==> config.mk <==
export PLATFORM = asap7
export DESIGN_NAME = mem_bus_arbiter_flat
export DESIGN_NICKNAME = d
export VERILOG_FILES = /design/src/rtl/mem_bus_arbiter_if.sv /design/src/rtl/mem_bus_arbiter.sv /design/src/flat_wrapper.sv
export SDC_FILE = /design/constraint.sdc
export NUM_CORES = 1
export LEC_CHECK = 0
export ABC_AREA = 1
export BUFFER_PORTS_ARGS = -buffer_cell BUFx4_ASAP7_75t_R
export CORE_MARGIN = 1
export CORE_UTILIZATION = 30
export CORNER = BC
export DETAILED_ROUTE_END_ITERATION = 12
export PLACE_DENSITY = 0.73
export SYNTH_ARGS = -nofsm -noshare
export SYNTH_HDL_FRONTEND = slang
export SYNTH_SLANG_ARGS = --single-unit
==> constraint.sdc <==
# times in ps, capacitances in fF
create_clock -name clk -period 420 [get_ports clk]
set_clock_uncertainty 20 [all_clocks]
set_input_delay 42 -clock clk [delete_from_list [all_inputs] [get_ports clk]]
set_output_delay 42 -clock clk [all_outputs]
set_load 1 [all_outputs]
==> src/rtl/mem_bus_arbiter_if.sv <==
// ----------------------------------------------------------------------------
// mem_bus_arbiter_if
//   Bundles the requester-side and memory-side signals of the shared native
//   memory port so the arbiter, its requesters and the slave see one bus.
//
//   Requester side (flattened, master i occupies slice i):
//     m_valid  [N]      request, held until the matching m_ready
//     m_addr   [N*32]   address,    master i at [32*i +: 32]
//     m_wdata  [N*32]   write data, master i at [32*i +: 32]
//     m_wstrb  [N*4]    byte strobes, master i at [4*i +: 4]; 0 = read
//     m_ready  [N]      one-hot completion pulse to the granted master
//     m_rdata  [32]     read data broadcast, valid only with m_ready
//   Memory side:
//     mem_valid/mem_addr/mem_wdata/mem_wstrb   request to the slave
//     mem_ready/mem_rdata                      slave completion and data
//
//   Modports:
//     arbiter  the mem_bus_arbiter itself
//     master   the requester population (drives m_*)
//     slave    the memory/UART slave (drives mem_ready/mem_rdata)
// ----------------------------------------------------------------------------
interface mem_bus_arbiter_if #(
    parameter int NUM_MASTERS = 2
);
    logic [NUM_MASTERS-1:0]    m_valid;
    logic [NUM_MASTERS*32-1:0] m_addr;
    logic [NUM_MASTERS*32-1:0] m_wdata;
    logic [NUM_MASTERS*4-1:0]  m_wstrb;
    logic [NUM_MASTERS-1:0]    m_ready;
    logic [31:0]               m_rdata;

    logic                      mem_valid;
    logic [31:0]               mem_addr;
    logic [31:0]               mem_wdata;
    logic [3:0]                mem_wstrb;
    logic                      mem_ready;
    logic [31:0]               mem_rdata;

    modport arbiter (
        input  m_valid, m_addr, m_wdata, m_wstrb,
        output m_ready, m_rdata,
        output mem_valid, mem_addr, mem_wdata, mem_wstrb,
        input  mem_ready, mem_rdata
    );

    modport master (
        output m_valid, m_addr, m_wdata, m_wstrb,
        input  m_ready, m_rdata
    );

    modport slave (
        input  mem_valid, mem_addr, mem_wdata, mem_wstrb,
        output mem_ready, mem_rdata
    );
endinterface

==> src/rtl/mem_bus_arbiter.sv <==
// ----------------------------------------------------------------------------
// mem_bus_arbiter
//   Shares one native valid/ready memory port among NUM_MASTERS requesters
//   (CPU core, loader/DMA, debug). Round-robin arbitration, exactly one
//   transaction in flight, and a per-transaction watchdog that completes a
//   hung transaction with an error response.
//
//   Parameters:
//     NUM_MASTERS     number of requesters (2..8)
//     TIMEOUT_CYCLES  BUSY cycles without mem_ready before abort; 0 disables
//     ERR_RDATA       read data returned to the master on a watchdog abort
//
//   Ports:
//     clk          clock, all logic on posedge
//     reset        asynchronous, active-low reset
//     bus          mem_bus_arbiter_if.arbiter (requester + memory side)
//     grant_id     current / most recently granted master
//     busy         a transaction is in flight
//     timeout_err  one-cycle pulse on a watchdog abort
//
//   Timing: IDLE picks a winner and registers it (1 cycle arbitration
//   latency); BUSY forwards the winner's request combinationally and returns
//   completion in the same cycle as mem_ready. Every grant is followed by at
//   least one IDLE cycle.
// ----------------------------------------------------------------------------
module mem_bus_arbiter #(
    parameter int          NUM_MASTERS    = 2,
    parameter int          TIMEOUT_CYCLES = 256,
    parameter logic [31:0] ERR_RDATA      = 32'hDEAD_BEEF
) (
    input  logic                           clk,
    input  logic                           reset,
    mem_bus_arbiter_if.arbiter             bus,
    output logic [$clog2(NUM_MASTERS)-1:0] grant_id,
    output logic                           busy,
    output logic                           timeout_err
);

    localparam int GRANT_W = $clog2(NUM_MASTERS);
    // Sized so the counter can hold TIMEOUT_CYCLES; kept at 1 bit when the
    // watchdog is disabled so the declaration stays legal.
    localparam int CNT_W = (TIMEOUT_CYCLES > 0) ? $clog2(TIMEOUT_CYCLES + 1) : 1;
    localparam logic [CNT_W-1:0] CNT_LAST =
        CNT_W'((TIMEOUT_CYCLES > 0) ? TIMEOUT_CYCLES - 1 : 0);
    localparam logic [CNT_W-1:0] CNT_SAT = '1;
    localparam logic [NUM_MASTERS-1:0] ONE_HOT_0 = NUM_MASTERS'(1);

    typedef enum logic [0:0] {
        ST_IDLE = 1'b0,
        ST_BUSY = 1'b1
    } state_t;

    state_t             state;
    logic [GRANT_W-1:0] rr_ptr;
    logic [CNT_W-1:0]   tmo_cnt;

    // ------------------------------------------------------------------
    // Round-robin pick: first requester at or after rr_ptr, wrapping.
    // Scanning from the far end down lets the nearest candidate win by
    // being written last.
    // ------------------------------------------------------------------
    logic [GRANT_W-1:0] next_grant;
    logic [GRANT_W-1:0] cand;
    logic               any_req;

    always_comb begin
        // NOTE: every variable assigned here gets a default first, so no
        // path through the block leaves it unassigned and no latch appears.
        next_grant = '0;
        cand       = '0;
        any_req    = 1'b0;
        for (int k = NUM_MASTERS - 1; k >= 0; k--) begin
            cand = GRANT_W'((int'(rr_ptr) + k) % NUM_MASTERS);
            if (bus.m_valid[cand]) begin
                next_grant = cand;
                any_req    = 1'b1;
            end
        end
    end

    // ------------------------------------------------------------------
    // Granted master's request, selected combinationally.
    // ------------------------------------------------------------------
    logic        g_valid;
    logic [31:0] g_addr;
    logic [31:0] g_wdata;
    logic [3:0]  g_wstrb;
    logic        tmo_hit;
    logic [GRANT_W-1:0] ptr_after;

    assign g_valid = bus.m_valid[grant_id];
    assign g_addr  = bus.m_addr [32 * int'(grant_id) +: 32];
    assign g_wdata = bus.m_wdata[32 * int'(grant_id) +: 32];
    assign g_wstrb = bus.m_wstrb[4 * int'(grant_id) +: 4];

    // The watchdog fires on the TIMEOUT_CYCLES-th BUSY cycle (counter starts
    // at 0 on the first one). A coincident mem_ready takes priority below.
    assign tmo_hit = (TIMEOUT_CYCLES > 0) && (tmo_cnt == CNT_LAST);

    assign ptr_after = (grant_id == GRANT_W'(NUM_MASTERS - 1)) ? '0
                                                               : grant_id + GRANT_W'(1);

    assign busy = (state == ST_BUSY);

    // ------------------------------------------------------------------
    // Bus outputs. Completion and error responses are same-cycle so the
    // master sees m_ready together with the slave's mem_ready.
    // ------------------------------------------------------------------
    always_comb begin
        bus.mem_valid = 1'b0;
        bus.mem_addr  = '0;
        bus.mem_wdata = '0;
        bus.mem_wstrb = '0;
        bus.m_ready   = '0;
        bus.m_rdata   = '0;
        timeout_err   = 1'b0;
        if (state == ST_BUSY) begin
            bus.mem_addr  = g_addr;
            bus.mem_wdata = g_wdata;
            bus.mem_wstrb = g_wstrb;
            if (!g_valid) begin
                // Granted master withdrew: drop the request, no response.
                bus.mem_valid = 1'b0;
            end else if (bus.mem_ready) begin
                bus.mem_valid = 1'b1;
                bus.m_ready   = ONE_HOT_0 << grant_id;
                bus.m_rdata   = bus.mem_rdata;
            end else if (tmo_hit) begin
                bus.mem_valid = 1'b0;
                bus.m_ready   = ONE_HOT_0 << grant_id;
                bus.m_rdata   = ERR_RDATA;
                timeout_err   = 1'b1;
            end else begin
                bus.mem_valid = 1'b1;
            end
        end
    end

    // ------------------------------------------------------------------
    // FSM, round-robin pointer, grant register and watchdog counter.
    // ------------------------------------------------------------------
    always_ff @(posedge clk or negedge reset) begin
        if (!reset) begin
            state    <= ST_IDLE;
            rr_ptr   <= '0;
            grant_id <= '0;
            tmo_cnt  <= '0;
        end else begin
            // NOTE: non-blocking assignments so every register here updates
            // from the values present before this edge, independent of order.
            case (state)
                ST_IDLE: begin
                    tmo_cnt <= '0;
                    if (any_req) begin
                        grant_id <= next_grant;
                        state    <= ST_BUSY;
                    end
                end
                ST_BUSY: begin
                    if (!g_valid) begin
                        // Abort keeps rr_ptr so the same priority order resumes.
                        state   <= ST_IDLE;
                        tmo_cnt <= '0;
                    end else if (bus.mem_ready || tmo_hit) begin
                        state   <= ST_IDLE;
                        rr_ptr  <= ptr_after;
                        tmo_cnt <= '0;
                    end else if (tmo_cnt != CNT_SAT) begin
                        tmo_cnt <= tmo_cnt + CNT_W'(1);
                    end
                end
                default: begin
                    state <= ST_IDLE;
                end
            endcase
        end
    end

endmodule
==> src/flat_wrapper.sv <==
// flat-port wrapper written by rule: the top's interface ports become plain ports
module mem_bus_arbiter_flat 
#(
    parameter int          NUM_MASTERS    = 2,
    parameter int          TIMEOUT_CYCLES = 256,
    parameter logic [31:0] ERR_RDATA      = 32'hDEAD_BEEF
)
  (clk, reset, grant_id, busy, timeout_err, bus_m_valid, bus_m_addr, bus_m_wdata, bus_m_wstrb, bus_m_ready, bus_m_rdata, bus_mem_valid, bus_mem_addr, bus_mem_wdata, bus_mem_wstrb, bus_mem_ready, bus_mem_rdata);
  mem_bus_arbiter_if #(.NUM_MASTERS(NUM_MASTERS)) bus_i ();
  input  logic clk;
  input  logic reset;
  output logic [$clog2(NUM_MASTERS)-1:0] grant_id;
  output logic busy;
  output logic timeout_err;
  input wire logic [$bits(bus_i.m_valid)-1:0] bus_m_valid;
  input wire logic [$bits(bus_i.m_addr)-1:0] bus_m_addr;
  input wire logic [$bits(bus_i.m_wdata)-1:0] bus_m_wdata;
  input wire logic [$bits(bus_i.m_wstrb)-1:0] bus_m_wstrb;
  output wire logic [$bits(bus_i.m_ready)-1:0] bus_m_ready;
  output wire logic [$bits(bus_i.m_rdata)-1:0] bus_m_rdata;
  output wire logic [$bits(bus_i.mem_valid)-1:0] bus_mem_valid;
  output wire logic [$bits(bus_i.mem_addr)-1:0] bus_mem_addr;
  output wire logic [$bits(bus_i.mem_wdata)-1:0] bus_mem_wdata;
  output wire logic [$bits(bus_i.mem_wstrb)-1:0] bus_mem_wstrb;
  input wire logic [$bits(bus_i.mem_ready)-1:0] bus_mem_ready;
  input wire logic [$bits(bus_i.mem_rdata)-1:0] bus_mem_rdata;
  assign bus_i.m_valid = bus_m_valid;
  assign bus_i.m_addr = bus_m_addr;
  assign bus_i.m_wdata = bus_m_wdata;
  assign bus_i.m_wstrb = bus_m_wstrb;
  assign bus_m_ready = bus_i.m_ready;
  assign bus_m_rdata = bus_i.m_rdata;
  assign bus_mem_valid = bus_i.mem_valid;
  assign bus_mem_addr = bus_i.mem_addr;
  assign bus_mem_wdata = bus_i.mem_wdata;
  assign bus_mem_wstrb = bus_i.mem_wstrb;
  assign bus_i.mem_ready = bus_mem_ready;
  assign bus_i.mem_rdata = bus_mem_rdata;
  mem_bus_arbiter #(.NUM_MASTERS(NUM_MASTERS), .TIMEOUT_CYCLES(TIMEOUT_CYCLES), .ERR_RDATA(ERR_RDATA)) u_core (.clk(clk), .reset(reset), .bus(bus_i), .grant_id(grant_id), .busy(busy), .timeout_err(timeout_err));
endmodule
==> metrics.md, run 1 <==
| Metric | Value |
|---|---|
| CTS buffer count | 3 |
| Syn avg cell area | roughly 0.13 um^2 |
| Critical path peak fanout | 27 |
| DRT iter0 DRCs | 110 |
| Routability cong. | 0.558 |
| Yosys top cell by area | AO22x1 |
| Yosys warning count | 1 |
| Sequential fraction of the synthesis area | about 16% |
| XOR/XNOR Fraction of Synth Area | approximately 3.5% |
| Kind of critical path | reg2out |
| # IOs | about 280 |
| Number of nets in the layout | around 670 |
| Via Count | 3,441 |
| Final Cycle Share | a little over two thirds |
| Fin crit period | 297 ps |
| Share of layout cells above drive strength 1 | 62.3% |
| Power per cell area | between 10,000 and 15,000 nW/um^2 |
| Die height | around 12 um |
| Yosys reg bits | 12 |
| Worst Setup Start Kind | flip-flop |
| Combinational family with the most area after synthesis | compound AO/OA/AOI/OAI gates |
| Global-route wire length before repair | 1.87 mm |
| Initial core utilization | between 30 and 40% |
| DRC errors left | 0 |
| Worst-margin pin slew | between 100 and 150 ps |
| Postcts setup bufs | 0 |
| Clock buffer depth | 2 |
| Num rows | 35 |
| Final wirelength | about 1.3 mm |
| IO Port Bufs | 278 |
| RR Startpoint | u_core.tmo_cnt[0]$_DFFE_PN0P_ |
| Leakage | about 32 nW |
| Post-Synthesis Cells | 219 |
| Post-Syn Area | between 20 and 30 um^2 |
| Wire per inst | between 2 and 2.5 um |
| Simple-Gate Fraction of Synth Area | between 10% and 20% |
| Core area | around 90 um^2 |
| Max frequency | about 3400 MHz |
| WP data required | about 360 ps |
| Setup TNS | 0 ps |
| Via/cell ratio | 6.13 |
| Compound-Gate Fraction of Synth Area | between 50% and 60% |
| R2R cell count | 7 |
| Worst slew margin | between 60% and 70% |
| First-pass DRT Iterations | 3 |
| Place WS | 159 ps |
| Synthesized-area fraction occupied by adder cells | 0% |
| R2r endpoint | u_core.tmo_cnt[3]$_DFFE_PN0P_ |
| # setup viols final | 0 |
| Dpl hpwl | 1.10 mm |
| Global Route Usage Sum | a little over a tenth |
| Vias in the first global route | 3,382 |
| CTS tree | built |
| Die area | approximately 140 um^2 |
| Library cells used by synthesis | 25 |
| Top cells by area, synth | AO22x1 32%, DFFASRHQNx1 16%, AOI211x1 15% |
| Pin count of the biggest net entering global routing | between 60 and 70 |
| Share of Yosys cell area claimed by the top area cell type | 32.1% |
| Die Width | 11.6 um |
| Area growth, synth to finish | 105% |
| Clock slew at reported path FFs | ~15 ps |
| Worst skew pair latency | 29 ps |
| # Max-Cap Violations | 0 |
| Crit path DAT | approximately 230 ps |
| ANT nets after route | 0 |
| RSZ-0062 raised after global routing | no |
| Hold WS | approximately 2.9 ps |
| Number of hold violations in the final report | 0 |
| Worst Setup End Kind | primary output |
| Root Driver | BUFx2 |
| Worst Setup Slack, final | ~120 ps |
| Clk sinks | 12 |
| HP Class | in2async |
| R2r setup slk | 176 ps |
| CTS HTree Levels | 1 |
| Final-report max-slew violation count | 0 |
| Antenna fix cells | 0 |
| Status | complete, no violations |
| Overflow after GRT | 0 |
| Pwr Total | slightly above 600 uW |
| Worst VDD drop | 4100 uV |
-- logic make-up after synthesis --
kind of cell | after synthesis
DFF | 12
and+or+nand+nor | 33
buffers and inverters | 60
xor gates and xnor gates | 6
other | 1
AOI/OAI and AO/OA | 107
-- worst max path at each step --
| stage | start | end | slack (ps) |
|---|---|---|---|
| final | u_core.tmo_cnt[0]$_DFFE_PN0P_ | bus_m_rdata[0] | 123 |
| after global routing | u_core.tmo_cnt[0]$_DFFE_PN0P_ | bus_m_rdata[23] | 110 |
| after CTS | u_core.tmo_cnt[0]$_DFFE_PN0P_ | bus_m_rdata[0] | 124 |
| after detailed placement | u_core.tmo_cnt[0]$_DFFE_PN0P_ | bus_m_rdata[5] | 159 |
| after global placement | u_core.tmo_cnt[0]$_DFFE_PN0P_ | bus_m_rdata[26] | 161 |
| after floorplan | u_core.busy$_DFF_PN0_ | bus_m_rdata[18] | 198 |
-- final cells by class --
class,count,area [um^2]
Fill cell,529,33.2
Timing Repair Buffer,282,28.7
Multi-Input combinational cell,146,19.4
Sequential cell,12,4.55
Tap cell,70,2.04
Inverter,36,1.68
Tie cell,12,0.525
Clock buffer,3,0.219
-- cell usage after synthesis (all sizes together) --
cell type,n
AO22,68
INV,36
AOI211,24
BUF,24
DFFASRHQN,12
NOR2,12
OAI21,10
AND3,9
NAND2,9
XNOR2,3
XOR2,3
AND2,2
AOI21,2
AO21,1
NAND3,1
OA211,1
OA31,1
TIEHI,1
-- power by group --
group          leakage, nW  total, mW  switching (mW)  internal (mW)
Sequential            1.25     0.0459         0.00794         0.0379
Combinational         30.5      0.539           0.207          0.331
Clock                0.130     0.0226          0.0130        0.00966
-- placed cells by master, fill, tap and decap left out --
cell type    count
XOR2x2           3
OA211x2          1
NOR2x1          10
TIEHIx1         12
OAI21x1         10
OA31x2           1
NOR2x2           2
INVx3            1
XNOR2x2          3
AO21x1           1
AO22x1          68
DFFASRHQNx1     12
NAND2x2          5
AOI211x1        24
BUFx2            4
AND3x1           9
AND2x2           2
AOI21x1          2
INVx2            1
INVx1           33
BUFx3            3
BUFx4          278
NAND2x1          4
NAND3x2          1
INVx5            1
-- registers in the layout (all words and copies together) (netlist names) --
register,flops
u_core.grant_id,1
u_core.busy,1
u_core.rr_ptr,1
u_core.tmo_cnt,9
-- per-stage QoR --
stage / util (%) / area, um^2 / std cells
floorplan: - / 28.3 / 230
global route: 63.2 / 57.1 / 561
CTS: 63.2 / 57.1 / 561
global placement: 62.9 / 56.8 / 557
finish: 63.2 / 57.1 / 561
detailed placement: 62.9 / 56.8 / 557
-- worst max-delay path: stages, from the launching register on --
cell,delay (ps)
DFFASRHQNx1,53
NOR2x2,18
NAND2x2,19
NOR2x2,17
AOI21x1,11
BUFx3,42
AOI211x1,15
BUFx4,24
-- routing by layer --
metal / wire (um) / GRT usage [%]
M4: 194 / 6.95
M3: 498 / 19.2
M2: 408 / 21.5
M5: 162 / 6.61
M6: 0 / 0
M7: 0 / 0
-- timing repair --
| item | 4_1_cts | 5_1_grt |
|---|---|---|
| hold buffers | 1 | 0 |
| hold endpoints to repair | 12 | 0 |
| gates resized for setup | 0 | 0 |
Note: power is estimated with default switching activity, not from simulation.
==> inputs of run 2 (changes only) <==
ABC_AREA = 0   (was 1)
PLACE_DENSITY = 0.69   (was 0.73)
clock period = 300 ps   (was 420 ps; I/O delays follow)
==> metrics.md, run 2 <==
| Metric | Value |
|---|---|
| Place WS | 44.3 ps (-115 ps) |
| WHS Path Cells | 3 |
| Global Route Usage Sum | 10.0% (-0.87 points) |
| Crit path DAT | 244 ps (+10 ps) |
| Number of nets in the layout | 777 (+17%) |
| Most frequent cell after synthesis | AND2x2 |
| CTS HTree Levels | 1 (unchanged) |
| Dpl hpwl | 1.18 mm (+7.5%) |
| Via Count | 4,020 (+17%) |
| IO Port Bufs | 278 (unchanged) |
| Worst VDD drop | 7090 uV (+73%) |
| DRC errors left | 0 (unchanged) |
| Share of layout cells above drive strength 1 | 77.6% (+15 points) |
| Yosys top cell by area | AND2x2 |
| # setup viols final | 0 (unchanged) |
| Leakage | 45.6 nW (+43%) |
| Clock slew at reported path FFs | 17 ps (+2 ps) |
| ANT nets after route | 0 (unchanged) |
| Worst Setup Slack, final | 5.68 ps (-118 ps) |
| # IOs | 279 (unchanged) |
| Top cells by area, synth | AND2x2 36%, AO21x1 18%, DFFASRHQNx1 14% |
| Final wirelength | 1.37 mm (+8.5%) |
| Worst Setup End Kind | primary output |
| HP Class | in2reg |
| Critical path peak fanout | 24 (-11%) |
| CTS buffer count | 3 (unchanged) |
| Async set-reset flop share out of synthesis | 100% (unchanged) |
| Fin crit period | between 200 and 300 ps |
| Share of Yosys cell area claimed by the top area cell type | 36.3% (+4.2 points) |
| # Max-Cap Violations | 0 (unchanged) |
| Routability cong. | 0.554 (-0.66%) |
| Library cells used by synthesis | 29 (+16%) |
| Worst slew margin | 44.6% (-16 points) |
| First-pass DRT Iterations | 4 (+1) |
| Vias in the first global route | 4,002 (+18%) |
| Pin count of the biggest net entering global routing | 72 (+4.3%) |
| Post-Syn Area | 33.0 um^2 (+19%) |
| Worst skew pair latency | 31 ps (about the same) |
| Sequential fraction of the synthesis area | 13.8% (-2.6 points) |
| Final Core Density | 58.9% (-4.3 points) |
| Clk sinks | 12 (unchanged) |
| Initial core utilization | 30.9% (+0.097 points) |
| Power per cell area | 18,700 nW/um^2 (+76%) |
| Setup TNS | 0 ps (unchanged) |
| Yosys reg bits | 12 (unchanged) |
| Final-report max-slew violation count | 0 (unchanged) |
| Status | complete, no violations |
| Postcts setup bufs | 0 (unchanged) |
| Most frequent cells in the layout | 278 x BUFx4, 137 x AND2x2, 69 x AO21x1 |
| Root Driver | BUFx2 |
| # resized after CTS | 0 (unchanged) |
| Die Width | 12.5 um (+7.4%) |
| RSZ-0062 raised after global routing | no |
| Main flop type after synthesis | DFFASRHQNx1 |
| Area growth, synth to finish | 90.8% |
| Die height | 12.5 um (+7.4%) |
| Biggest register | u_core.tmo_cnt |
| Yosys warning count | 1 (unchanged) |
| R2R cell count | 5 (-2) |
| Syn avg cell area | 0.100 um^2 (-21%) |
| Kind of critical path | reg2out |
| Worst-margin pin slew | 177 ps (+49.9 ps) |
| Final Cycle Share | between 90% and 100% |
| Die area | 156 um^2 (+15%) |
| Wire per inst | 2.02 um (-10%) |
| Global-route wire length before repair | 2.02 mm (+7.9%) |
| Hold Buf Count CTS | 2 (+1) |
| Most common cell after layout, fill and taps aside | BUFx4 |
| Core area | 107 um^2 (+18%) |
| Max reg flops | 9 (unchanged) |
| Commonest cells post-synth | 137 x AND2x2, 69 x AO21x1, 26 x BUFx2, 26 x OA21x2, 12 x DFFASRHQNx1 |
| Max frequency | approximately 3400 MHz |
| Number of hold violations in the final report | 0 (unchanged) |
| Post-Synthesis Cells | 330 (+51%) |
| CTS tree | built |
| Via/cell ratio | 5.92 (-3.5%) |
| Clock buffer depth | 2 (unchanged) |
| Overflow after GRT | 0 (unchanged) |
| Num rows | 38 (+8.6%) |
| DRT iter0 DRCs | 113 (+2.7%) |
| Antenna fix cells | 0 (unchanged) |
| Pwr Total | 1.18 mW (+94%) |
| R2r setup slk | 81 ps (-95 ps) |
| WP data required | 250 ps (-108 ps) |
| Worst Setup Start Kind | flip-flop |
run 2: per-stage QoR:
| stage | cell area (um^2) | hold slack (ps) | cells |
|---|---|---|---|
| after floorplan | 33.5 | -6.90 | 341 |
| after global placement | 62.4 | 19.6 | 672 |
| final | 63.0 | 1.07 | 679 |
| after detailed placement | 62.4 | 19.5 | 672 |
| after global routing | 63.0 | 0.261 | 679 |
| after CTS | 63.0 | 0.0304 | 678 |
run 2: path summary, 6_finish.rpt:
| kind | startpoint | end |
|---|---|---|
| setup / recovery | u_core.tmo_cnt[5]$_DFFE_PN0P_ | bus_m_rdata[7] |
| hold / removal | bus_m_valid[0] | u_core.grant_id$_DFFE_PN0P_ |
| setup reg to reg | u_core.tmo_cnt[5]$_DFFE_PN0P_ | u_core.tmo_cnt[4]$_DFFE_PN0P_ |
| hold reg to reg | u_core.tmo_cnt[7]$_DFFE_PN0P_ | u_core.tmo_cnt[7]$_DFFE_PN0P_ |
| max in group asynchronous | reset | u_core.tmo_cnt[0]$_DFFE_PN0P_ |
| min in group asynchronous | reset | u_core.grant_id$_DFFE_PN0P_ |
run 2: kinds of logic (layout without fill, tap and decap cells):
| logic type | Yosys count | in the layout | synth area share [%] |
|---|---|---|---|
| compound gates | 107 | 107 | 30.8 |
| buf+inv | 34 | 296 | 7.46 |
| flops | 12 | 12 | 13.8 |
| other cells | 1 | 12 | 0.132 |
| simple gates | 176 | 176 | 47.9 |
run 2: worst max-delay path, stage by stage, from the launching register on:
cell	delay [ps]
DFFASRHQNx1	60
OR5x1	41
NOR2x1	15
AO21x2	27
AND2x4	27
OA21x2	20
BUFx4	18
run 2: final cells by class:
class / count / area [um^2]
multi-input cells: 283 / 26.0
repair buffers: 286 / 29.1
tie cells: 12 / 0.525
flip-flops and latches: 12 / 4.55
well taps: 76 / 2.22
clock buffers: 4 / 0.394
inverters: 6 / 0.277
fillers: 610 / 43.9
run 2: layer usage:
metal | vias to the layer above | global-route usage (%) | wire length (um)
M7 | - | 0 | 0
M5 | 0 | 6.31 | 202
M1 | 1632 | - | -
M6 | 0 | 0 | 0
M2 | 1855 | 19.9 | 431
M4 | 200 | 4.84 | 180
M3 | 333 | 18.6 | 557
run 2: power by group:
group	switching [mW]	leakage (nW)	internal [mW]	total, mW
Clock	0.0209	0.283	0.0283	0.0492
Sequential	0.0137	1.26	0.0529	0.0666
Combinational	0.377	44.0	0.684	1.06
